This run uses the IHP SG13G2 PDK with a modified .lib file. The gates' delay, capacitance and power values were changed, so the results differ from those of the original IHP SG13G2. The other PDK files (.lef, .gds, wire RC) are unchanged.

<file path="config.mk">
export PLATFORM = ihp-sg13g2
export DESIGN_NAME = transmitter
export DESIGN_NICKNAME = d
export VERILOG_FILES = /design/src/rtl/serializer_pkg.sv /design/src/rtl/tx_fifo.sv /design/src/rtl/transmitter.sv
export SDC_FILE = /design/constraint.sdc
export NUM_CORES = 1
export LEC_CHECK = 0
export ABC_CLOCK_PERIOD_IN_PS = 1730
export BUFFER_PORTS_ARGS = -buffer_cell sg13g2_buf_1
export CAP_MARGIN = 0
export CORE_AREA = 30 30 270 273
export DETAILED_ROUTE_END_ITERATION = 6
export DIE_AREA = 0 0 300 303
export LIB_FILES = /design/modified/sg13g2_stdcell_typ_1p20V_25C.lib
export SYNTH_ARGS = -nofsm -noshare
export SYNTH_HDL_FRONTEND = slang
export SYNTH_SLANG_ARGS = --single-unit
</file>
<file path="constraint.sdc">
create_clock -name clk -period 1.73 [get_ports clk]
set_input_delay 0.2595 -clock clk [delete_from_list [all_inputs] [get_ports clk]]
set_output_delay 0.2595 -clock clk [all_outputs]
set_load 0.1 [all_outputs]
</file>
<file path="src/rtl/serializer_pkg.sv">
// Shared types and constants for the serializer egress datapath.
package serializer_pkg;

  localparam int unsigned DEFAULT_WORD_WIDTH = 32;
  localparam int unsigned PKT_CNT_W          = 16;

  // One buffered word plus its end-of-packet marker.
  typedef struct packed {
    logic                          last;
    logic [DEFAULT_WORD_WIDTH-1:0] word;
  } tx_entry_t;

  // Occupancy level at which upstream is told to throttle.
  function automatic int unsigned af_threshold(input int unsigned depth,
                                               input int unsigned margin);
    return depth - margin;
  endfunction

endpackage

</file>
<file path="src/rtl/tx_fifo.sv">
// Synchronous FIFO holding {last, word} entries for the transmitter.
// Push is refused when full (even if a pop happens in the same cycle);
// pop is ignored when empty.
module tx_fifo #(
  parameter int unsigned WIDTH = 33,
  parameter int unsigned DEPTH = 8
) (
  input  logic                       clk,
  input  logic                       rst,
  input  logic                       push,
  input  logic [WIDTH-1:0]           push_data,
  input  logic                       pop,
  output logic [WIDTH-1:0]           head,
  output logic [$clog2(DEPTH):0]     count,
  output logic                       full,
  output logic                       empty
);

  localparam int unsigned PTR_W = $clog2(DEPTH);
  localparam int unsigned CNT_W = PTR_W + 1;

  logic [WIDTH-1:0] mem [DEPTH];
  logic [PTR_W-1:0] wr_ptr_q, rd_ptr_q;
  logic [CNT_W-1:0] count_q;
  logic             push_ok, pop_ok;

  // Status is derived from registered occupancy only.
  always_comb begin
    full    = (count_q == CNT_W'(DEPTH));
    empty   = (count_q == '0);
    push_ok = push && !full;
    pop_ok  = pop && !empty;
    count   = count_q;
    head    = mem[rd_ptr_q];
  end

  // Storage write; contents need no reset since count gates visibility.
  always_ff @(posedge clk) begin
    if (push_ok) begin
      mem[wr_ptr_q] <= push_data;
    end
  end

  // Pointer and occupancy update; DEPTH is a power of two so pointers wrap naturally.
  always_ff @(posedge clk) begin
    if (rst) begin
      wr_ptr_q <= '0;
      rd_ptr_q <= '0;
      count_q  <= '0;
    end else begin
      if (push_ok) wr_ptr_q <= wr_ptr_q + 1'b1;
      if (pop_ok)  rd_ptr_q <= rd_ptr_q + 1'b1;
      unique case ({push_ok, pop_ok})
        2'b10:   count_q <= count_q + 1'b1;
        2'b01:   count_q <= count_q - 1'b1;
        default: count_q <= count_q;
      endcase
    end
  end

endmodule

</file>
<file path="src/rtl/transmitter.sv">
// Egress end of the serializer: buffers pushed words and drives a
// ready/valid packet interface with regenerated sop framing.
module transmitter
  import serializer_pkg::*;
#(
  parameter int unsigned WORD_WIDTH = DEFAULT_WORD_WIDTH,
  parameter int unsigned DEPTH      = 8,
  parameter int unsigned AF_MARGIN  = 2
) (
  input  logic                    clk,
  input  logic                    rst,
  input  logic                    new_word_w,
  input  logic [WORD_WIDTH-1:0]   word_w,
  input  logic                    last_word_w,
  input  logic                    ready_in,
  output logic                    valid_out,
  output logic [WORD_WIDTH-1:0]   data_out,
  output logic                    sop_out,
  output logic                    eop_out,
  output logic [$clog2(DEPTH):0]  count,
  output logic                    almost_full,
  output logic                    overflow_r,
  output logic [PKT_CNT_W-1:0]    pkts_sent
);

  localparam int unsigned CNT_W   = $clog2(DEPTH) + 1;
  localparam int unsigned ENTRY_W = WORD_WIDTH + 1;
  localparam logic [CNT_W-1:0] AF_LEVEL = CNT_W'(af_threshold(DEPTH, AF_MARGIN));

  typedef struct packed {
    logic                  last;
    logic [WORD_WIDTH-1:0] word;
  } entry_t;

  entry_t                 push_entry;
  entry_t                 head_entry;
  logic [ENTRY_W-1:0]     head_bits;
  logic [CNT_W-1:0]       fifo_count;
  logic                   fifo_full, fifo_empty;
  logic                   handshake;
  logic                   in_pkt_q;
  logic                   overflow_q;
  logic [PKT_CNT_W-1:0]   pkts_q;

  // Pack the incoming word with its end-of-packet flag.
  always_comb begin
    push_entry.last = last_word_w;
    push_entry.word = word_w;
  end

  tx_fifo #(
    .WIDTH (ENTRY_W),
    .DEPTH (DEPTH)
  ) u_fifo (
    .clk       (clk),
    .rst       (rst),
    .push      (new_word_w),
    .push_data (push_entry),
    .pop       (handshake),
    .head      (head_bits),
    .count     (fifo_count),
    .full      (fifo_full),
    .empty     (fifo_empty)
  );

  // Output side is a pure function of FIFO head and framing state; no ready_in -> valid path.
  always_comb begin
    head_entry  = entry_t'(head_bits);
    valid_out   = !fifo_empty;
    handshake   = valid_out && ready_in;
    data_out    = head_entry.word;
    sop_out     = valid_out && !in_pkt_q;
    eop_out     = valid_out && head_entry.last;
    count       = fifo_count;
    almost_full = (fifo_count >= AF_LEVEL);
    overflow_r  = overflow_q;
    pkts_sent   = pkts_q;
  end

  // Framing, drop-pulse and completed-packet counter.
  always_ff @(posedge clk) begin
    if (rst) begin
      in_pkt_q   <= 1'b0;
      overflow_q <= 1'b0;
      pkts_q     <= '0;
    end else begin
      overflow_q <= new_word_w && fifo_full;
      if (handshake) begin
        in_pkt_q <= !head_entry.last;
        if (head_entry.last) pkts_q <= pkts_q + 1'b1;
      end
    end
  end

endmodule

</file>
<file path="ihp-sg13g2_excerpts/config.mk">
# Some lines of ihp-sg13g2/config.mk
# The design's config.mk overrides what is set with ?=.
export DONT_USE_CELLS += \
sg13g2_lgcp_1 \
sg13g2_sighold \
sg13g2_slgcp_1 \
sg13g2_dfrbp_2
export IO_PLACER_V ?= Metal2
export IO_PLACER_H ?= Metal3
export CORE_MARGIN ?= 17.5
export PLACE_DENSITY ?= 0.65
export MIN_ROUTING_LAYER    ?= Metal2
export MAX_ROUTING_LAYER    ?= Metal5
</file>
<file path="ihp-sg13g2_excerpts/tech.lef">
# Some lines of ihp-sg13g2/lef/sg13g2_tech.lef
LAYER Metal2
  TYPE ROUTING ;
  DIRECTION VERTICAL ;
  PITCH 0.48 ;
  WIDTH 0.20 ;
END Metal2
LAYER Metal3
  TYPE ROUTING ;
  DIRECTION HORIZONTAL ;
  PITCH 0.42 ;
  WIDTH 0.20 ;
END Metal3
LAYER Metal4
  TYPE ROUTING ;
  DIRECTION VERTICAL ;
  PITCH 0.48 ;
  WIDTH 0.20 ;
END Metal4
LAYER Metal5
  TYPE ROUTING ;
  DIRECTION HORIZONTAL ;
  PITCH 0.42 ;
  WIDTH 0.20 ;
END Metal5
# Some lines of ihp-sg13g2/lef/sg13g2_stdcell.lef
SITE CoreSite
  CLASS CORE ;
  SIZE 0.48 BY 3.78 ;
END CoreSite
</file>
<file path="ihp-sg13g2_excerpts/setRC.tcl">
# Some lines of ihp-sg13g2/setRC.tcl
# kohm/um and pF/um, for estimates until the routed wires are extracted.
set_layer_rc -layer Metal2 -resistance 2.53519E-03 -capacitance 1.69121E-04
set_layer_rc -layer Metal3 -resistance 1.54329E-03 -capacitance 1.82832E-04
set_layer_rc -layer Metal4 -resistance 6.31424E-04 -capacitance 1.66454E-04
set_layer_rc -layer Metal5 -resistance 6.84051E-04 -capacitance 8.57431E-05
set_wire_rc -signal -resistance 2.07259E-03 -capacitance 1.73072E-04
set_wire_rc -clock -resistance 2.48603E-03 -capacitance 1.44812E-04
</file>
<file path="ihp-sg13g2_excerpts/modified/cells.lib">
/* Modified .lib (not the original IHP SG13G2 values) */
/* An excerpt, not the whole library; the values are the modified ones that the flow read. Cells:
   for some kinds of gate, the type with the most total area after synthesis of the first run. It
   also covers part of the worst setup path after layout of the first run. Delay tables are given
   for some arcs of that path, cut to the rows and columns near its slews and loads. Of an arc's
   conditions, only those that set its delay on the path are kept. The other tables are samples, cut
   to their first index points. Other cells, attributes and tables are omitted. */
/* /design/modified/sg13g2_stdcell_typ_1p20V_25C.lib (modified) */
library (sg13g2_stdcell_typ_1p20V_25C) {
  delay_model : table_lookup;
  capacitive_load_unit (1,pf);
  leakage_power_unit : "1pW";
  time_unit : "1ns";
  voltage_unit : "1V";
  nom_voltage : 1.2;
  power_lut_template (POWER_7x7ds1) {
    variable_1 : input_transition_time;
    variable_2 : total_output_net_capacitance;
  }
  lu_table_template (TIMING_DELAY_7x7ds1) {
    variable_1 : input_net_transition;
    variable_2 : total_output_net_capacitance;
  }
  power_lut_template (passive_POWER_7x1ds1) {
    variable_1 : input_transition_time;
  }
  cell (sg13g2_a21oi_1) {
    area : 9.072;
    cell_leakage_power : 98.4502;
    pin (Y) {
      direction : "output";
      function : "!((A1*A2)+B1)";
      timing () {
        related_pin : "A1";
        timing_sense : negative_unate;
        timing_type : combinational;
        cell_rise (TIMING_DELAY_7x7ds1) {
          index_1 ("0.0186, 0.0966, 0.174");
          index_2 ("0.001, 0.0234");
          values ( \
            "0.032368, 0.123305", \
            "0.050127, 0.145702", \
            "0.0598483, 0.164532" \
          );
        }
      }
    }
    pin (A1) {
      direction : "input";
      capacitance : 0.00310434;
    }
    pin (A2) {
      direction : "input";
      capacitance : 0.00314097;
    }
    pin (B1) {
      direction : "input";
      capacitance : 0.00296464;
    }
  }
  cell (sg13g2_and3_1) {
    area : 12.7008;
    cell_leakage_power : 64.5313;
    pin (X) {
      direction : "output";
      function : "(A*B*C)";
      timing () {
        related_pin : "A";
        timing_sense : positive_unate;
        timing_type : combinational;
        cell_rise (TIMING_DELAY_7x7ds1) {
          index_1 ("0.0186, 0.0966");
          index_2 ("0.001, 0.0234, 0.039");
          values ( \
            "0.0737183, 0.135717, 0.171766", \
            "0.099794, 0.162211, 0.198497" \
          );
        }
      }
    }
    pin (A) {
      direction : "input";
      capacitance : 0.00248501;
    }
    pin (B) {
      direction : "input";
      capacitance : 0.00246412;
    }
    pin (C) {
      direction : "input";
      capacitance : 0.00247203;
    }
  }
  cell (sg13g2_buf_2) {
    area : 9.072;
    pin (X) {
      direction : "output";
      function : "A";
      timing () {
        related_pin : "A";
        timing_sense : positive_unate;
        timing_type : combinational;
        cell_rise (TIMING_DELAY_7x7ds1) {
          index_1 ("0.0186, 0.0966, 0.174");
          index_2 ("0.0468, 0.078, 0.1296");
          values ( \
            "0.113582, 0.15297, 0.217726", \
            "0.148251, 0.187596, 0.252307", \
            "0.171386, 0.210792, 0.275583" \
          );
        }
        cell_fall (TIMING_DELAY_7x7ds1) {
          index_1 ("0.0186, 0.0966, 0.174");
          index_2 ("0.078, 0.1296");
          values ( \
            "0.141935, 0.193666", \
            "0.175835, 0.227534", \
            "0.199155, 0.250845" \
          );
        }
      }
    }
    pin (A) {
      direction : "input";
      capacitance : 0.00191206;
    }
  }
  cell (sg13g2_buf_8) {
    area : 23.5872;
    cell_leakage_power : 658.056;
    pin (X) {
      direction : "output";
      function : "A";
      internal_power () {
        related_pin : "A";
        rise_power (POWER_7x7ds1) {
          index_1 ("0.0186, 0.0966");
          index_2 ("0.001, 0.1872, 0.312");
          values ( \
            "0.0339535, 0.0378367, 0.0380332", \
            "0.0332847, 0.0359717, 0.0369008" \
          );
        }
      }
    }
    pin (A) {
      direction : "input";
      capacitance : 0.00625302;
    }
  }
  cell (sg13g2_dfrbpq_1) {
    area : 48.9888;
    cell_leakage_power : 250.153;
    pin (Q) {
      direction : "output";
      function : "IQ";
    }
    pin (CLK) {
      direction : "input";
      capacitance : 0.00299125;
      internal_power () {
        rise_power (passive_POWER_7x1ds1) {
          index_1 ("0.0186, 0.0966");
          values ( \
            "0.0082851, 0.00799537" \
          );
        }
      }
    }
    pin (D) {
      direction : "input";
      capacitance : 0.00153319;
    }
    pin (RESET_B) {
      direction : "input";
      capacitance : 0.00549359;
    }
    ff (IQ,IQN) {
      clear : "RESET_B'";
      clocked_on : "CLK";
      next_state : "D";
    }
  }
  cell (sg13g2_dfrbpq_2) {
    area : 50.8032;
    pin (Q) {
      direction : "output";
      function : "IQ";
      timing () {
        related_pin : "CLK";
        timing_sense : non_unate;
        timing_type : rising_edge;
        cell_rise (TIMING_DELAY_7x7ds1) {
          index_1 ("0.0186, 0.0966, 0.174");
          index_2 ("0.0468, 0.078");
          values ( \
            "0.153117, 0.180995", \
            "0.177142, 0.204999", \
            "0.193572, 0.221402" \
          );
        }
      }
    }
    pin (CLK) {
      direction : "input";
      capacitance : 0.00300138;
    }
    pin (D) {
      direction : "input";
      capacitance : 0.00153714;
    }
    pin (RESET_B) {
      direction : "input";
      capacitance : 0.00554118;
    }
    ff (IQ,IQN) {
      clear : "RESET_B'";
      clocked_on : "CLK";
      next_state : "D";
    }
  }
  cell (sg13g2_inv_1) {
    area : 5.4432;
    cell_leakage_power : 52.2927;
    pin (Y) {
      direction : "output";
      function : "!(A)";
      timing () {
        related_pin : "A";
        timing_sense : negative_unate;
        timing_type : combinational;
        cell_rise (TIMING_DELAY_7x7ds1) {
          index_1 ("0.0186, 0.0966, 0.174");
          index_2 ("0.001, 0.0234");
          values ( \
            "0.0100767, 0.0415995", \
            "0.0195184, 0.0624157", \
            "0.0242351, 0.0789047" \
          );
        }
      }
    }
    pin (A) {
      direction : "input";
      capacitance : 0.00237998;
    }
  }
  cell (sg13g2_mux2_1) {
    area : 18.144;
    cell_leakage_power : 118.243;
    pin (X) {
      direction : "output";
      function : "(!S*A0)+(S*A1)";
      timing () {
        related_pin : "A0";
        timing_sense : positive_unate;
        timing_type : combinational;
        cell_fall (TIMING_DELAY_7x7ds1) {
          index_1 ("0.0186, 0.0966");
          index_2 ("0.001, 0.0234, 0.039");
          values ( \
            "0.086495, 0.152738, 0.186093", \
            "0.114617, 0.181831, 0.215352" \
          );
        }
      }
      internal_power () {
        related_pin : "S";
        rise_power (POWER_7x7ds1) {
          index_1 ("0.0186, 0.0966");
          index_2 ("0.001, 0.0234");
          values ( \
            "0.00753372, 0.00784962", \
            "0.00745791, 0.00775779" \
          );
        }
      }
    }
    pin (A0) {
      direction : "input";
      capacitance : 0.00278055;
    }
    pin (A1) {
      direction : "input";
      capacitance : 0.00288461;
    }
    pin (S) {
      direction : "input";
      capacitance : 0.00505031;
    }
  }
  cell (sg13g2_mux4_1) {
    area : 38.1024;
    pin (X) {
      direction : "output";
      function : "(A0*(!S0*!S1))+(A1*(S0*!S1))+(A2*(!S0*S1))+(A3*(S0*S1))";
      timing () {
        related_pin : "S0";
        timing_sense : negative_unate;
        timing_type : combinational;
        when : "(A2 * !A3 * S1)";
        cell_fall (TIMING_DELAY_7x7ds1) {
          index_1 ("0.174, 0.3294, 0.6408");
          index_2 ("0.001, 0.0234");
          values ( \
            "0.23112, 0.302956", \
            "0.264195, 0.335861", \
            "0.313608, 0.385513" \
          );
        }
      }
    }
    pin (A0) {
      direction : "input";
      capacitance : 0.0027824;
    }
    pin (A1) {
      direction : "input";
      capacitance : 0.00275974;
    }
    pin (A2) {
      direction : "input";
      capacitance : 0.00278105;
    }
    pin (A3) {
      direction : "input";
      capacitance : 0.00284281;
    }
    pin (S0) {
      direction : "input";
      capacitance : 0.00824878;
    }
    pin (S1) {
      direction : "input";
      capacitance : 0.00501805;
    }
  }
  cell (sg13g2_nand3_1) {
    area : 9.072;
    cell_leakage_power : 42.7206;
    pin (Y) {
      direction : "output";
      function : "!(A*B*C)";
      timing () {
        related_pin : "A";
        timing_sense : negative_unate;
        timing_type : combinational;
        cell_rise (TIMING_DELAY_7x7ds1) {
          index_1 ("0.0186, 0.0966");
          index_2 ("0.001, 0.0234");
          values ( \
            "0.0169083, 0.0589956", \
            "0.0325342, 0.0873629" \
          );
        }
      }
    }
    pin (A) {
      direction : "input";
      capacitance : 0.00293737;
    }
    pin (B) {
      direction : "input";
      capacitance : 0.00306968;
    }
    pin (C) {
      direction : "input";
      capacitance : 0.00303875;
    }
  }
  cell (sg13g2_nor2_1) {
    area : 7.2576;
    cell_leakage_power : 61.3634;
    pin (Y) {
      direction : "output";
      function : "!(A+B)";
      timing () {
        related_pin : "A";
        timing_sense : negative_unate;
        timing_type : combinational;
        cell_rise (TIMING_DELAY_7x7ds1) {
          index_1 ("0.0186, 0.0966");
          index_2 ("0.001, 0.0234, 0.039");
          values ( \
            "0.0352362, 0.14525, 0.220665", \
            "0.0551129, 0.171394, 0.247062" \
          );
        }
      }
    }
    pin (A) {
      direction : "input";
      capacitance : 0.00316231;
    }
    pin (B) {
      direction : "input";
      capacitance : 0.00303582;
    }
  }
  cell (sg13g2_o21ai_1) {
    area : 9.072;
    cell_leakage_power : 63.32;
    pin (Y) {
      direction : "output";
      function : "!((A1+A2)*B1)";
      timing () {
        related_pin : "A1";
        timing_sense : negative_unate;
        timing_type : combinational;
        cell_rise (TIMING_DELAY_7x7ds1) {
          index_1 ("0.0186, 0.0966");
          index_2 ("0.001, 0.0234");
          values ( \
            "0.0407733, 0.136412", \
            "0.0581625, 0.15618" \
          );
        }
      }
    }
    pin (A1) {
      direction : "input";
      capacitance : 0.00364127;
    }
    pin (A2) {
      direction : "input";
      capacitance : 0.00360785;
    }
    pin (B1) {
      direction : "input";
      capacitance : 0.0034664;
    }
  }
  cell (sg13g2_or4_1) {
    area : 14.5152;
    cell_leakage_power : 80.6709;
    pin (X) {
      direction : "output";
      function : "(A+B+C+D)";
      timing () {
        related_pin : "A";
        timing_sense : positive_unate;
        timing_type : combinational;
        cell_rise (TIMING_DELAY_7x7ds1) {
          index_1 ("0.0186, 0.0966");
          index_2 ("0.001, 0.0234");
          values ( \
            "0.037828, 0.076827", \
            "0.0619528, 0.100866" \
          );
        }
      }
    }
    pin (A) {
      direction : "input";
      capacitance : 0.00251021;
    }
    pin (B) {
      direction : "input";
      capacitance : 0.00242224;
    }
    pin (C) {
      direction : "input";
      capacitance : 0.00239046;
    }
    pin (D) {
      direction : "input";
      capacitance : 0.00231082;
    }
  }
  cell (sg13g2_tiehi) {
    area : 7.2576;
    cell_leakage_power : 32.517;
    pin (L_HI) {
      direction : "output";
      function : "1";
    }
  }
  cell (sg13g2_xnor2_1) {
    area : 14.5152;
    cell_leakage_power : 153.866;
    pin (Y) {
      direction : "output";
      function : "!(A^B)";
      timing () {
        related_pin : "A";
        timing_sense : non_unate;
        timing_type : combinational;
        cell_rise (TIMING_DELAY_7x7ds1) {
          index_1 ("0.0186, 0.0966, 0.174");
          index_2 ("0.001, 0.0234");
          values ( \
            "0.0429729, 0.147268", \
            "0.0647309, 0.172681", \
            "0.0782473, 0.19463" \
          );
        }
      }
    }
    pin (A) {
      direction : "input";
      capacitance : 0.00416012;
    }
    pin (B) {
      direction : "input";
      capacitance : 0.00376535;
    }
  }
}
</file>
Results with the modified .lib:
# Yosys cells after proc, flatten, opt, wreduce, memory -nomap -nowiden
# Memories as Yosys holds them, arrays and structs flattened. A register that Yosys moved wholly into a read port is not among the register bits.
# Index checks and enable logic that the tools add are counted.
# W data, S select, Z words.
[word_totals] register_bits=28 out_inout_bits=57 ramBits=264 n_memories=1 word_cells=34 latchBits=0 rom_bits=0 in_bits=37
[op_classes] n_div=0 reduce_logical=13 n_addsub=5 bitwise_logic=0 n_mux=5 n_lt_le_gt_ge=1 eq_ne=3 shift=0 multipliers=0
[memory_table] memory="u_fifo.mem" depth=8 word_bits=33 rd=1 rd_clocked_by_memory_dff=1 write_ports=1 line_no="tx_fifo.sv:22" rtl="logic [WIDTH-1:0] mem [DEPTH];"
[op_table] op="$add A16 B1 Y16 const B" count=1
[op_table] op="$pmux W4 S2" count=1
[op_table] op="$add A3 B1 Y3 const B" count=2
[op_table] op="$logic_and A1 B1 Y1" count=6
[op_table] op="$mux W3" count=2
[op_table] op="$add A4 B1 Y4 const B" count=1
[op_table] op="$eq A4 B4 Y1 const B" count=1
[op_table] op="$ge A4 B3 Y1 const B" count=1
[op_table] op="$logic_not A1 Y1" count=4
[op_table] op="$logic_not A4 Y1" count=1
[op_table] op="$sub A4 B1 Y4 const B" count=1
[op_table] op="$eq A2 B1 Y1 const B" count=1
[op_table] op="$eq A2 B2 Y1 const B" count=1
[op_table] op="$mux W1" count=2
[op_table] op="$reduce_and A2 Y1" count=1
[op_table] op="$reduce_bool A2 Y1" count=1

# Longest topological paths before layout
# Gate-level depths: netlist of the first run.
[depth] depth_word=6 ltp_mapped=8 mapped_depth_nobuf=5

# Modules after synthesis
# From an unflattened synthesis of the first run, not the netlist that was laid out.
[hier_totals] cells_unflattened=903 hier_area_um2=25624.8
[modules_own_cells] mod="tx_fifo" instances=1 area_each_um2=23915.6 seq_area_each_um2=13569.9 cells_per_inst=801
[modules_own_cells] mod="transmitter" instances=1 area_each_um2=1709.2 seq_area_each_um2=881.8 cells_per_inst=102

# Least setup slack after synthesis of the first run
# OpenSTA, ideal clock, no wires.
[synth_timing] path_type="register to output" startpoint="register u_fifo.count_q[3], in the netlist u_fifo.count[3]" endpoint="output port sop_out" path_stages_with_launch=5 path_buffers=2 path_slack_ns=0.392 required_ns=1.470 arrival_ns=1.078 path_cell_list="dfrbpq_1 > buf_4 > nor4_1 > buf_4 > nor2_1"
[synth_between] elab_chain_cells=3
[synth_lines] item="start: declaration" line_no="tx_fifo.sv:24" rtl="logic [CNT_W-1:0] count_q;"
[synth_lines] item="start signal: assignment" line_no="tx_fifo.sv:54" rtl="2'b10: count_q <= count_q + 1'b1;"
[synth_lines] item="start signal: assignment" line_no="tx_fifo.sv:55" rtl="2'b01: count_q <= count_q - 1'b1;"
[synth_lines] item="start signal: assignment" line_no="tx_fifo.sv:56" rtl="default: count_q <= count_q;"
[synth_lines] item="$logic_not A4 Y1" line_no="tx_fifo.sv:30" rtl="empty = (count_q == '0);"
[synth_lines] item="$logic_not A1 Y1" line_no="transmitter.sv:69" rtl="valid_out = !fifo_empty;"
[synth_lines] item="$logic_and A1 B1 Y1" line_no="transmitter.sv:72" rtl="sop_out = valid_out && !in_pkt_q;"
[synth_lines] item="end: declaration" line_no="transmitter.sv:18" rtl="output logic sop_out,"
# Every way passes these cells.

# Use of the excerpt's cells after synthesis of the first run
[synth_cells_by_type] lib_cell="dfrbpq_1" count=295 area_um2=14451.7
[synth_cells_by_type] lib_cell="mux2_1" count=312 area_um2=5660.9
[synth_cells_by_type] lib_cell="mux4_1" count=65 area_um2=2476.7
[synth_cells_by_type] lib_cell="buf_8" count=36 area_um2=849.1
[synth_cells_by_type] lib_cell="nand3_1" count=20 area_um2=181.4
[synth_cells_by_type] lib_cell="nor2_1" count=22 area_um2=159.7
[synth_cells_by_type] lib_cell="buf_2" count=15 area_um2=136.1
[synth_cells_by_type] lib_cell="a21oi_1" count=13 area_um2=117.9
[synth_cells_by_type] lib_cell="inv_1" count=14 area_um2=76.2
[synth_cells_by_type] lib_cell="xnor2_1" count=3 area_um2=43.5
[synth_cells_by_type] lib_cell="and3_1" count=3 area_um2=38.1
[synth_cells_by_type] lib_cell="o21ai_1" count=2 area_um2=18.1
[synth_cells_by_type] lib_cell="or4_1" count=1 area_um2=14.5
[synth_cells_by_type] lib_cell="tiehi" count=1 area_um2=7.3
[synth_cells_by_type] lib_cell="other types (19)" count=123 area_um2=1291.8
[synth_cells_by_type] lib_cell="total" count=925 area_um2=25523.1

# Cell delays on the worst setup path of the routed design of the first run
# With extracted wires. A load is pins plus wire; the timer also models wire resistance, so a delay can differ from the table's value at that load.
[layout_path_start] path_type="register to output" launch_clock_arrival_ns=0.2424
[layout_path_arcs] lib_cell="dfrbpq_2" pins="CLK -> Q" edges="rise -> rise" wire_delay_in_ns=0.0000 in_slew_ns=0.0219 load_cap_pF=0.0670 cell_delay_ns=0.1713
[layout_path_arcs] lib_cell="buf_2" pins="A -> X" edges="rise -> rise" wire_delay_in_ns=0.0005 in_slew_ns=0.0908 load_cap_pF=0.0780 cell_delay_ns=0.1841
[layout_path_arcs] lib_cell="buf_2" pins="A -> X" edges="rise -> rise" wire_delay_in_ns=0.0016 in_slew_ns=0.1483 load_cap_pF=0.1013 cell_delay_ns=0.2309
[layout_path_arcs] lib_cell="mux4_1" pins="S0 -> X" edges="rise -> fall" wire_delay_in_ns=0.0006 in_slew_ns=0.1906 load_cap_pF=0.0065 cell_delay_ns=0.2522
[layout_path_arcs] lib_cell="mux2_1" pins="A0 -> X" edges="fall -> fall" wire_delay_in_ns=0.0001 in_slew_ns=0.0440 load_cap_pF=0.0025 cell_delay_ns=0.1001
[layout_path_arcs] lib_cell="buf_2" pins="A -> X" edges="fall -> fall" wire_delay_in_ns=0.0000 in_slew_ns=0.0302 load_cap_pF=0.1043 cell_delay_ns=0.1710
[layout_path_end] arrival_ns=1.3578 required_ns=1.4705 path_slack_ns=0.1127

Results with the modified .lib:
==> results of run 1 <==
stage by stage:
stage / util / instance area [µm²] / worst slack, ns / power (µW)
after floorplan: - / 27700 / 0.392 / 10800
after global placement: 0.476 / 27600 / 0.285 / 11300
after detailed placement: 0.476 / 27600 / 0.250 / 11400
after CTS: 0.511 / 29600 / 0.0462 / 16700
after global routing: 0.511 / 29600 / 0.00144 / 17200
final: 0.511 / 29600 / 0.113 / 16600
cells by family after synthesis:
logic type,count (synthesis)
other,1
flip-flops,295
AO/OA/AOI/OAI,27
AND/OR/NAND/NOR,97
multiplexers,377
XOR/XNOR,5
buffers and inverters,123
layout by cell type (no fill, tap or decap), drive strengths merged, types with 3 or more instances in the layout:
cell type    n
a21o         8
nand3       20
inv         14
mux2       312
a21oi       14
buf        237
nand4       11
nor2        23
dfrbpq     295
tiehi      295
nor3         6
xnor2        3
and2         4
nand2        3
nor4         9
nor2b       15
mux4        65
and3         3
critical path, cell delays in order, from the launching register on:
cell and delay, ns:
dfrbpq_2 0.17, buf_2 0.18, buf_2 0.23, mux4_1 0.25, mux2_1 0.10, buf_2 0.17
final timing paths:
kind / end / slack (ns)
min: overflow_r / 0.18
min reg2reg: overflow_r / 0.21
max: data_out[12] / 0.11
max reg2reg: pkts_sent[3] / 0.40
repair_timing:
item	in CTS	in global routing
setup buffers	0	0
setup endpoints to repair	6	3
resized for setup	1	3
area by class of cell:
| cell class | count | share of cell area |
|---|---|---|
| clock buffers | 50 | 0.0689 |
| flip-flops and latches | 295 | 0.488 |
| repair buffers | 187 | 0.0495 |
| tie cells | 295 | 0.0723 |
| inverters | 14 | 0.00257 |
| multi-input cells | 506 | 0.319 |
power groups by stage:
stage          sequential [µW]  combinational (µW)  clock [µW]
2_1_floorplan             8550                2290           0
4_1_cts                   8680                2650        5410
3_5_place_dp              8730                2630           0
3_3_place_gp              8710                2590           0
5_1_grt                   8760                2820        5640
6_report                  8660                2610        5340
registers in the layout (all words and copies together) (netlist names), named ones only:
signal / count
in_pkt_q: 1
overflow_r: 1
pkts_sent: 16
u_fifo.count: 4
u_fifo.mem: 264
u_fifo.rd_ptr_q: 3
u_fifo.wr_ptr_q: 3
routing by layer:
layer | vias to the layer above | wire length, µm
Metal5 | - | 19
Metal1 | 4200 | -
Metal3 | 41 | 19400
Metal4 | 4 | 232
Metal2 | 3389 | 22800
==> impl_metrics.json, run 1 <==
{
  "status": "completed",
  "p_switching_uw": 3840,
  "finalCriticalPeriod_ns": 1.62,
  "clk_latency_ns": 0.25,
  "drtIter0Drc": 311,
  "synth-simple-area-share": 0.0371,
  "grt_pass1_wl_mm": 63.9,
  "endpoint_kind": "primary output",
  "hold_path.startpoint": "new_word_w",
  "clkTransAtPathRegs_ns": 0.02,
  "skew_ns": 0.00990,
  "hold_depth": 3,
  "root_buffer": "buf_8",
  "finalSetupViolations": 0,
  "required_ns": 1.47,
  "syn_inst": 925,
  "coreArea_um2": 57900,
  "worstPathMaxFanout": 8,
  "min_period_over_period": 0.935,
  "wirelength_mm": 42.5,
  "dp_hpwl_mm": 30.9,
  "maxSlewViolCount": 0,
  "power_density_nw_per_um2": 561,
  "area_delta_synth_final_pct": 16.1,
  "rr_worst_depth": 8,
  "synth_common_cells": "312 x mux2_1, 295 x dfrbpq_1, 65 x mux4_1",
  "synth_comb_area_leader": "multiplexers",
  "synth_mux_area_frac": 0.319,
  "hold_slack_ns": 0.180,
  "slew-limit-headroom": 0.838,
  "critPathArrivalTime_ns": 1.36,
  "antenna_found_initial": 0,
  "vias": 7634,
  "synthFlopType": "dfrbpq_1",
  "grt_max_degree": 9,
  "gr-usage-metal4": 0,
  "fillers": 3045,
  "tightestPinTransition_ns": 0.407,
  "die_w_um": 300,
  "avgRoutedWirePerCell_um": 31.5,
  "vias_per_cell": 5.67,
  "drc": 0,
  "dp.cells": 1297,
  "nets": 1382,
  "synth_xor_area_frac": 0.00284,
  "tns_ns": 0,
  "ys_types": 33,
  "register_area_um2": 14500,
  "die_area_um2": 90900,
  "grt_setup_unrepaired": "no",
  "multiInputGateArea_um2": 9450,
  "synth_area_um2": 25500,
  "htreeDepth": 3,
  "diodes": 0,
  "drt_first_pass_iters": 4,
  "synthTopCellsByArea": "dfrbpq_1 57%, mux2_1 22%, mux4_1 9.7%",
  "hold_path_class": "input pin to flop",
  "synth.most_common_cell": "mux2_1",
  "power.leakage_uw": 1.12,
  "place_congestion": 0.494,
  "tapCellCount": 0,
  "seqPwrFrac": 0.521,
  "grt_overflow": 0,
  "grt_use_metal2": 0.142,
  "track_usage": 0.0603,
  "p_comb_frac": 0.157,
  "drive_gt1_frac": 0.0846,
  "crit_type": "flop to primary output",
  "drv_fanout": 0,
  "initial_core_util": 0.440,
  "ant_nets": 0,
  "synth_top_area_frac": 0.566,
  "grt.metal3_usage": 0.102,
  "report.final.hold_viol_count": 0,
  "irDropWorstVdd_uv": 11600,
  "synth_compound_area_frac": 0.0114,
  "num_rows": 64,
  "cts.path.max_buffers": 3,
  "setup.worst_path.start_class": "flop",
  "maxCapViolations": 0,
  "syn_area_per_cell_um2": 27.6,
  "cts_inserted_buffers": 46,
  "max_freq_mhz": 618,
  "cts_hold_buf": 0,
  "ios": 94,
  "seq_area_frac_synth": 0.566,
  "grt_pass1_vias": 8581,
  "die_y_um": 303,
  "swShare": 0.231,
  "clock_power_share": 0.322,
  "ys_warn_count": 1,
  "synth_top_cell_by_area": "dfrbpq_1",
  "clock_sinks": 295,
  "tritoncts": "done",
  "io_buffers": 93,
  "grt-busiest-layer": "Metal2",
  "final_cells": 1347,
  "ys_ff_latch": 295,
  "internal_power_uw": 12800
}
No activity file was read; power rests on OpenSTA's default activity.
==> inputs of run 2 (changes only) <==
--- a/config.mk
+++ b/config.mk
@@ -12,6 +12,7 @@
 export DETAILED_ROUTE_END_ITERATION = 6
 export DIE_AREA = 0 0 300 303
 export LIB_FILES = /design/modified/sg13g2_stdcell_typ_1p20V_25C.lib
+export MAX_ROUTING_LAYER = Metal4
 export SYNTH_ARGS = -nofsm -noshare
 export SYNTH_HDL_FRONTEND = slang
 export SYNTH_SLANG_ARGS = --single-unit
Results with the modified .lib:
==> run 2 against run 1 <==
  * Cell count did not move
  * Critical path depth up 1
  * Sequential cell count unchanged
  * Highest routed layer is now Metal4
  * Clock-buffer cell count stayed put
==> impl_metrics.json, run 2 (synthesis gave the netlist of run 1 again) <==
{
  "largest_reg_flops": 264,
  "final_cell_mix": "312 x mux2_1, 295 x tiehi, 294 x dfrbpq_1",
  "final_cells": 1347,
  "clock_power_share": 0.322,
  "top_register": "u_fifo.mem",
  "vias_per_cell": 5.69,
  "diodes": 0,
  "grt_setup_unrepaired": "no",
  "final_common_cell": "mux2_1",
  "num_rows": 64,
  "dp.cells": 1297,
  "irDropWorstVdd_uv": 11600,
  "hold_depth": 3,
  "dp_hpwl_mm": 30.9,
  "cpMostUsedCell": "buf_2",
  "endpoint_kind": "primary output",
  "io_buffers": 93,
  "cts_setup_buffers": 0,
  "cts.path.max_buffers": 3,
  "worstPathMaxFanout": 7,
  "cts_hold_buf": 0,
  "power_density_nw_per_um2": 561,
  "maxCapViolations": 0,
  "required_ns": 1.47,
  "report.final.hold_viol_count": 0,
  "wirelength_mm": 42.5,
  "grt_pass1_wl_mm": 64.1,
  "slew-limit-headroom": 0.838,
  "die_w_um": 300,
  "initial_core_util": 0.440,
  "ant_nets": 0,
  "crit_type": "flop to primary output",
  "die_area_um2": 90900,
  "htreeDepth": 3,
  "seqPwrFrac": 0.521,
  "tns_ns": 0,
  "vias": 7658,
  "finalSetupViolations": 0,
  "area_delta_synth_final_pct": 16.1,
  "internal_power_uw": 12800,
  "coreArea_um2": 57900,
  "worstPathCellList": "buf_2, buf_2, buf_2, mux4_1, mux2_1, buf_4",
  "skew_ns": 0.0114,
  "drt_first_pass_iters": 4,
  "root_buffer": "buf_8",
  "place_congestion": 0.610,
  "p_switching_uw": 3840,
  "p_comb_frac": 0.157,
  "finalCriticalPeriod_ns": 1.59,
  "grt_max_degree": 9,
  "maxSlewViolCount": 0,
  "fillers": 3045,
  "critical_path.max_stage_delay_ns": 0.23,
  "clock_sinks": 295,
  "tritoncts": "done",
  "grt_overflow": 0,
  "crit_path_top_delay_cell": "mux4_1",
  "drc": 0,
  "status": "completed",
  "rr_worst_depth": 8,
  "hold_path_class": "input pin to flop",
  "nets": 1382,
  "max_freq_mhz": 631,
  "tapCellCount": 0,
  "drtIter0Drc": 305,
  "critPathArrivalTime_ns": 1.33,
  "swShare": 0.231,
  "min_period_over_period": 0.916,
  "setup.worst_path.start_class": "flop",
  "clkTransAtPathRegs_ns": 0.02,
  "drive_gt1_frac": 0.0846,
  "avgRoutedWirePerCell_um": 31.5,
  "cts_inserted_buffers": 46,
  "antenna_found_initial": 0,
  "track_usage": 0.0831,
  "drv_fanout": 0,
  "die_y_um": 303,
  "ios": 94,
  "power.leakage_uw": 1.12,
  "hold_slack_ns": 0.182,
  "grt_pass1_vias": 8615,
  "clk_latency_ns": 0.25,
  "tightestPinTransition_ns": 0.407
}
run 2: cell count changes in the layout (fill, tap and decap cells not counted):
cell,change
buf_2,-1
buf_4,+1
run 2: layout make-up:
cell class                 count  area [µm²]  area share
sequential                   295       14500       0.488
multi-input combinational    506        9450       0.319
tie                          295        2140      0.0722
clock buffer                  50        2040      0.0689
timing repair buffer         187        1470      0.0497
inverter                      14        76.2     0.00257
run 2: final timing paths:
path	start	to	slack, ns
min reg2reg	u_fifo.count[0]	overflow_r	0.21
max	flop	data_out[9]	0.14
max reg2reg	flop	pkts_sent[3]	0.40
min	new_word_w	overflow_r	0.18
run 2: layer usage:
| layer | up-vias | wire length [µm] | global-route usage |
|---|---|---|---|
| Metal3 | 44 | 19400 | 0.103 |
| Metal2 | 3416 | 22800 | 0.142 |
| Metal1 | 4198 | - | - |
| Metal5 | - | 0 | - |
| Metal4 | 0 | 234 | 0 |
run 2: metrics by stage:
stage	setup slack, ns	area (µm²)	utilization	power (µW)
floorplan	0.392	27700	-	10800
global placement	0.285	27600	0.476	11300
detailed placement	0.250	27600	0.476	11400
CTS	0.0462	29600	0.511	16700
global route	0.00144	29600	0.511	17200
finish	0.145	29600	0.511	16600
run 2: repair_timing:
action / CTS / global route
gates resized for setup: 1 / 4
setup endpoints to repair: 6 / 4
pin swaps: 0 / 0
run 2: worst max-delay path: cells and delay by family, from the launching register on:
kind,cells,cell delay (ns)
buffers and inverters,4,0.58
multiplexers,2,0.34
flip-flops,1,0.17
run 2: power by group through the flow:
| stage | Combinational [µW] | Sequential (µW) | Clock, µW |
|---|---|---|---|
| after detailed placement | 2630 | 8730 | 0 |
| after floorplan | 2290 | 8550 | 0 |
| after CTS | 2650 | 8680 | 5410 |
| after global routing | 2820 | 8760 | 5640 |
| after global placement | 2590 | 8710 | 0 |
| final | 2610 | 8660 | 5340 |
==> inputs of run 3 (changes only) <==
--- a/config.mk
+++ b/config.mk
@@ -5,7 +5,7 @@
 export SDC_FILE = /design/constraint.sdc
 export NUM_CORES = 1
 export LEC_CHECK = 0
-export ABC_CLOCK_PERIOD_IN_PS = 1730
+export ABC_CLOCK_PERIOD_IN_PS = 1590
 export BUFFER_PORTS_ARGS = -buffer_cell sg13g2_buf_1
 export CAP_MARGIN = 0
 export CORE_AREA = 30 30 270 273
==> constraint.sdc (replaced) <==
create_clock -name clk -period 1.59 [get_ports clk]
set_input_delay 0.2385 -clock clk [delete_from_list [all_inputs] [get_ports clk]]
set_output_delay 0.2385 -clock clk [all_outputs]
set_load 0.1 [all_outputs]
Results with the modified .lib:
==> run 3 against run 2 <==
  * Design area is 0.46% higher
  * Sequential share of layout area fell by 0.22 points
  * Via count is 0.89% higher
  * Power up 9.0%
  * Clock skew is 0.0073 ns lower
  * Critical path type unchanged
  * Critical endpoint is now data_out[5]
  * Highest routed layer unchanged
==> impl_metrics.json, run 3 (synthesis gave the netlist of run 1 again) <==
{
  "status": "completed",
  "crit_type": "flop to primary output",
  "irDropWorstVdd_uv": 8270,
  "slew-limit-headroom": 0.842,
  "clk_latency_ns": 0.24,
  "setup.worst_path.start_class": "flop",
  "antenna_found_initial": 0,
  "worstPathCellList": "buf_4, buf_4, buf_2, mux4_1, mux2_1, buf_4",
  "coreArea_um2": 57900,
  "clock_sinks": 295,
  "cts.path.max_buffers": 3,
  "cts_hold_buf": 0,
  "skew_ns": 0.00401,
  "ios": 94,
  "report.final.hold_viol_count": 0,
  "multiInputGateArea_um2": 9450,
  "finalCriticalPeriod_ns": 1.49,
  "seqPwrFrac": 0.520,
  "grt_use_metal2": 0.141,
  "worstPathMaxFanout": 8,
  "hold_slack_ns": 0.166,
  "wl_metal3_mm": 19.7,
  "tns_ns": 0,
  "p_comb_frac": 0.160,
  "hold_depth": 3,
  "vias": 7726,
  "rr_worst_depth": 7,
  "drtIter0Drc": 281,
  "drive_gt1_frac": 0.0962,
  "final_common_cell": "mux2_1",
  "register_area_um2": 14500,
  "ant_nets": 0,
  "min_to": "overflow_r",
  "critical_path.max_stage_delay_ns": 0.22,
  "endpoint_kind": "primary output",
  "io_buffers": 93,
  "tapCellCount": 0,
  "grt_pass1_vias": 8750,
  "num_rows": 64,
  "metal2_length_mm": 22.4,
  "fillers": 3044,
  "maxCapViolations": 0,
  "track_usage": 0.0838,
  "drv_fanout": 0,
  "area_delta_synth_final_pct": 16.6,
  "grt_setup_unrepaired": "no",
  "r2r_setup_slack_ns": 0.33,
  "swShare": 0.230,
  "grt.metal3_usage": 0.105,
  "p_switching_uw": 4160,
  "maxSlewViolCount": 0,
  "root_buffer": "buf_8",
  "critPathArrivalTime_ns": 1.25,
  "htreeDepth": 3,
  "die_y_um": 303,
  "nets": 1387,
  "die_area_um2": 90900,
  "drc": 0,
  "grt_pass1_wl_mm": 64.6,
  "wirelength_mm": 42.5,
  "crit_path_top_delay_cell": "mux4_1",
  "final_cells": 1352,
  "drt_first_pass_iters": 4,
  "required_ns": 1.35,
  "place_congestion": 0.612,
  "die_w_um": 300,
  "power_density_nw_per_um2": 608,
  "clkTransAtPathRegs_ns": 0.02,
  "hold_path.startpoint": "new_word_w",
  "vias_per_cell": 5.71,
  "tritoncts": "done",
  "dp.cells": 1302,
  "dp_hpwl_mm": 31.1,
  "cpMostUsedCell": "buf_4",
  "cts_inserted_buffers": 46,
  "largest_reg_flops": 264,
  "top_register": "u_fifo.mem",
  "grt_overflow": 0,
  "power.leakage_uw": 1.12,
  "clock_power_share": 0.320,
  "tightestPinTransition_ns": 0.395,
  "min_period_over_period": 0.936,
  "r2r_end": "pkts_sent[3]",
  "finalSetupViolations": 0,
  "final_cell_mix": "312 x mux2_1, 295 x tiehi, 294 x dfrbpq_1",
  "initial_core_util": 0.440,
  "grt_max_degree": 9,
  "gr-usage-metal4": 0.000508,
  "grt-busiest-layer": "Metal2",
  "avgRoutedWirePerCell_um": 31.4,
  "wl_metal4_um": 353,
  "internal_power_uw": 13900,
  "diodes": 0,
  "hold_path_class": "input pin to flop",
  "max_freq_mhz": 672
}
[run 3: cell count changes in the layout (fill, tap and decap cells not counted)]
cell	previous run	this run
buf_4	4	17
buf_1	132	121
buf_2	52	55
[run 3: timing repair]
item / 4_1_cts / 5_1_grt
endpoints found under the setup margin: 25 / 19
gates cloned: 0 / 0
gates resized for setup: 10 / 16
pin swaps: 0 / 0
setup buffers: 0 / 0
[run 3: cell type report]
type / count / share of cell area
Sequential cell: 295 / 0.485
Multi-Input combinational cell: 506 / 0.317
Inverter: 14 / 0.00256
Tie cell: 295 / 0.0719
Timing Repair Buffer: 192 / 0.0541
Clock buffer: 50 / 0.0686
[run 3: worst max path at each step]
stage / startpoint / endpoint / slack, ns / cells past startpoint
after global placement: flop / data_out[5] / 0.19 / 6
after detailed placement: flop / data_out[5] / 0.14 / 6
after floorplan: u_fifo.count[3] / sop_out / 0.27 / 4
after CTS: flop / data_out[17] / 0.002 / 6
final: flop / data_out[5] / 0.10 / 6
after global routing: flop / data_out[5] / 0.002 / 6
[run 3: worst max-delay path, delay by kind of cell, from the launching register on]
kind | cells | cell delay, ns
buf+inv | 4 | 0.51
flops | 1 | 0.16
mux | 2 | 0.32
[run 3: power by group through the flow]
stage / clock, µW / sequential [µW] / combinational (µW)
floorplan: 0 / 9300 / 2490
global placement: 0 / 9470 / 2840
detailed placement: 0 / 9490 / 2870
CTS: 5910 / 9440 / 2910
global route: 6150 / 9540 / 3130
finish: 5790 / 9420 / 2900
[run 3: metrics by stage]
stage | utilization | area (µm²) | setup slack (ns) | power [µW]
global placement | 0.477 | 27600 | 0.192 | 12300
CTS | 0.513 | 29700 | 0.00171 | 18300
floorplan | - | 27700 | 0.273 | 11800
global route | 0.514 | 29800 | 0.00183 | 18800
detailed placement | 0.477 | 27600 | 0.141 | 12400
finish | 0.514 | 29800 | 0.102 | 18100
[run 3: routing by layer]
metal	share of wire	vias up
Metal4	0.0083	0
Metal2	0.53	3458
Metal3	0.46	51
Metal5	0	-
Metal1	-	4217
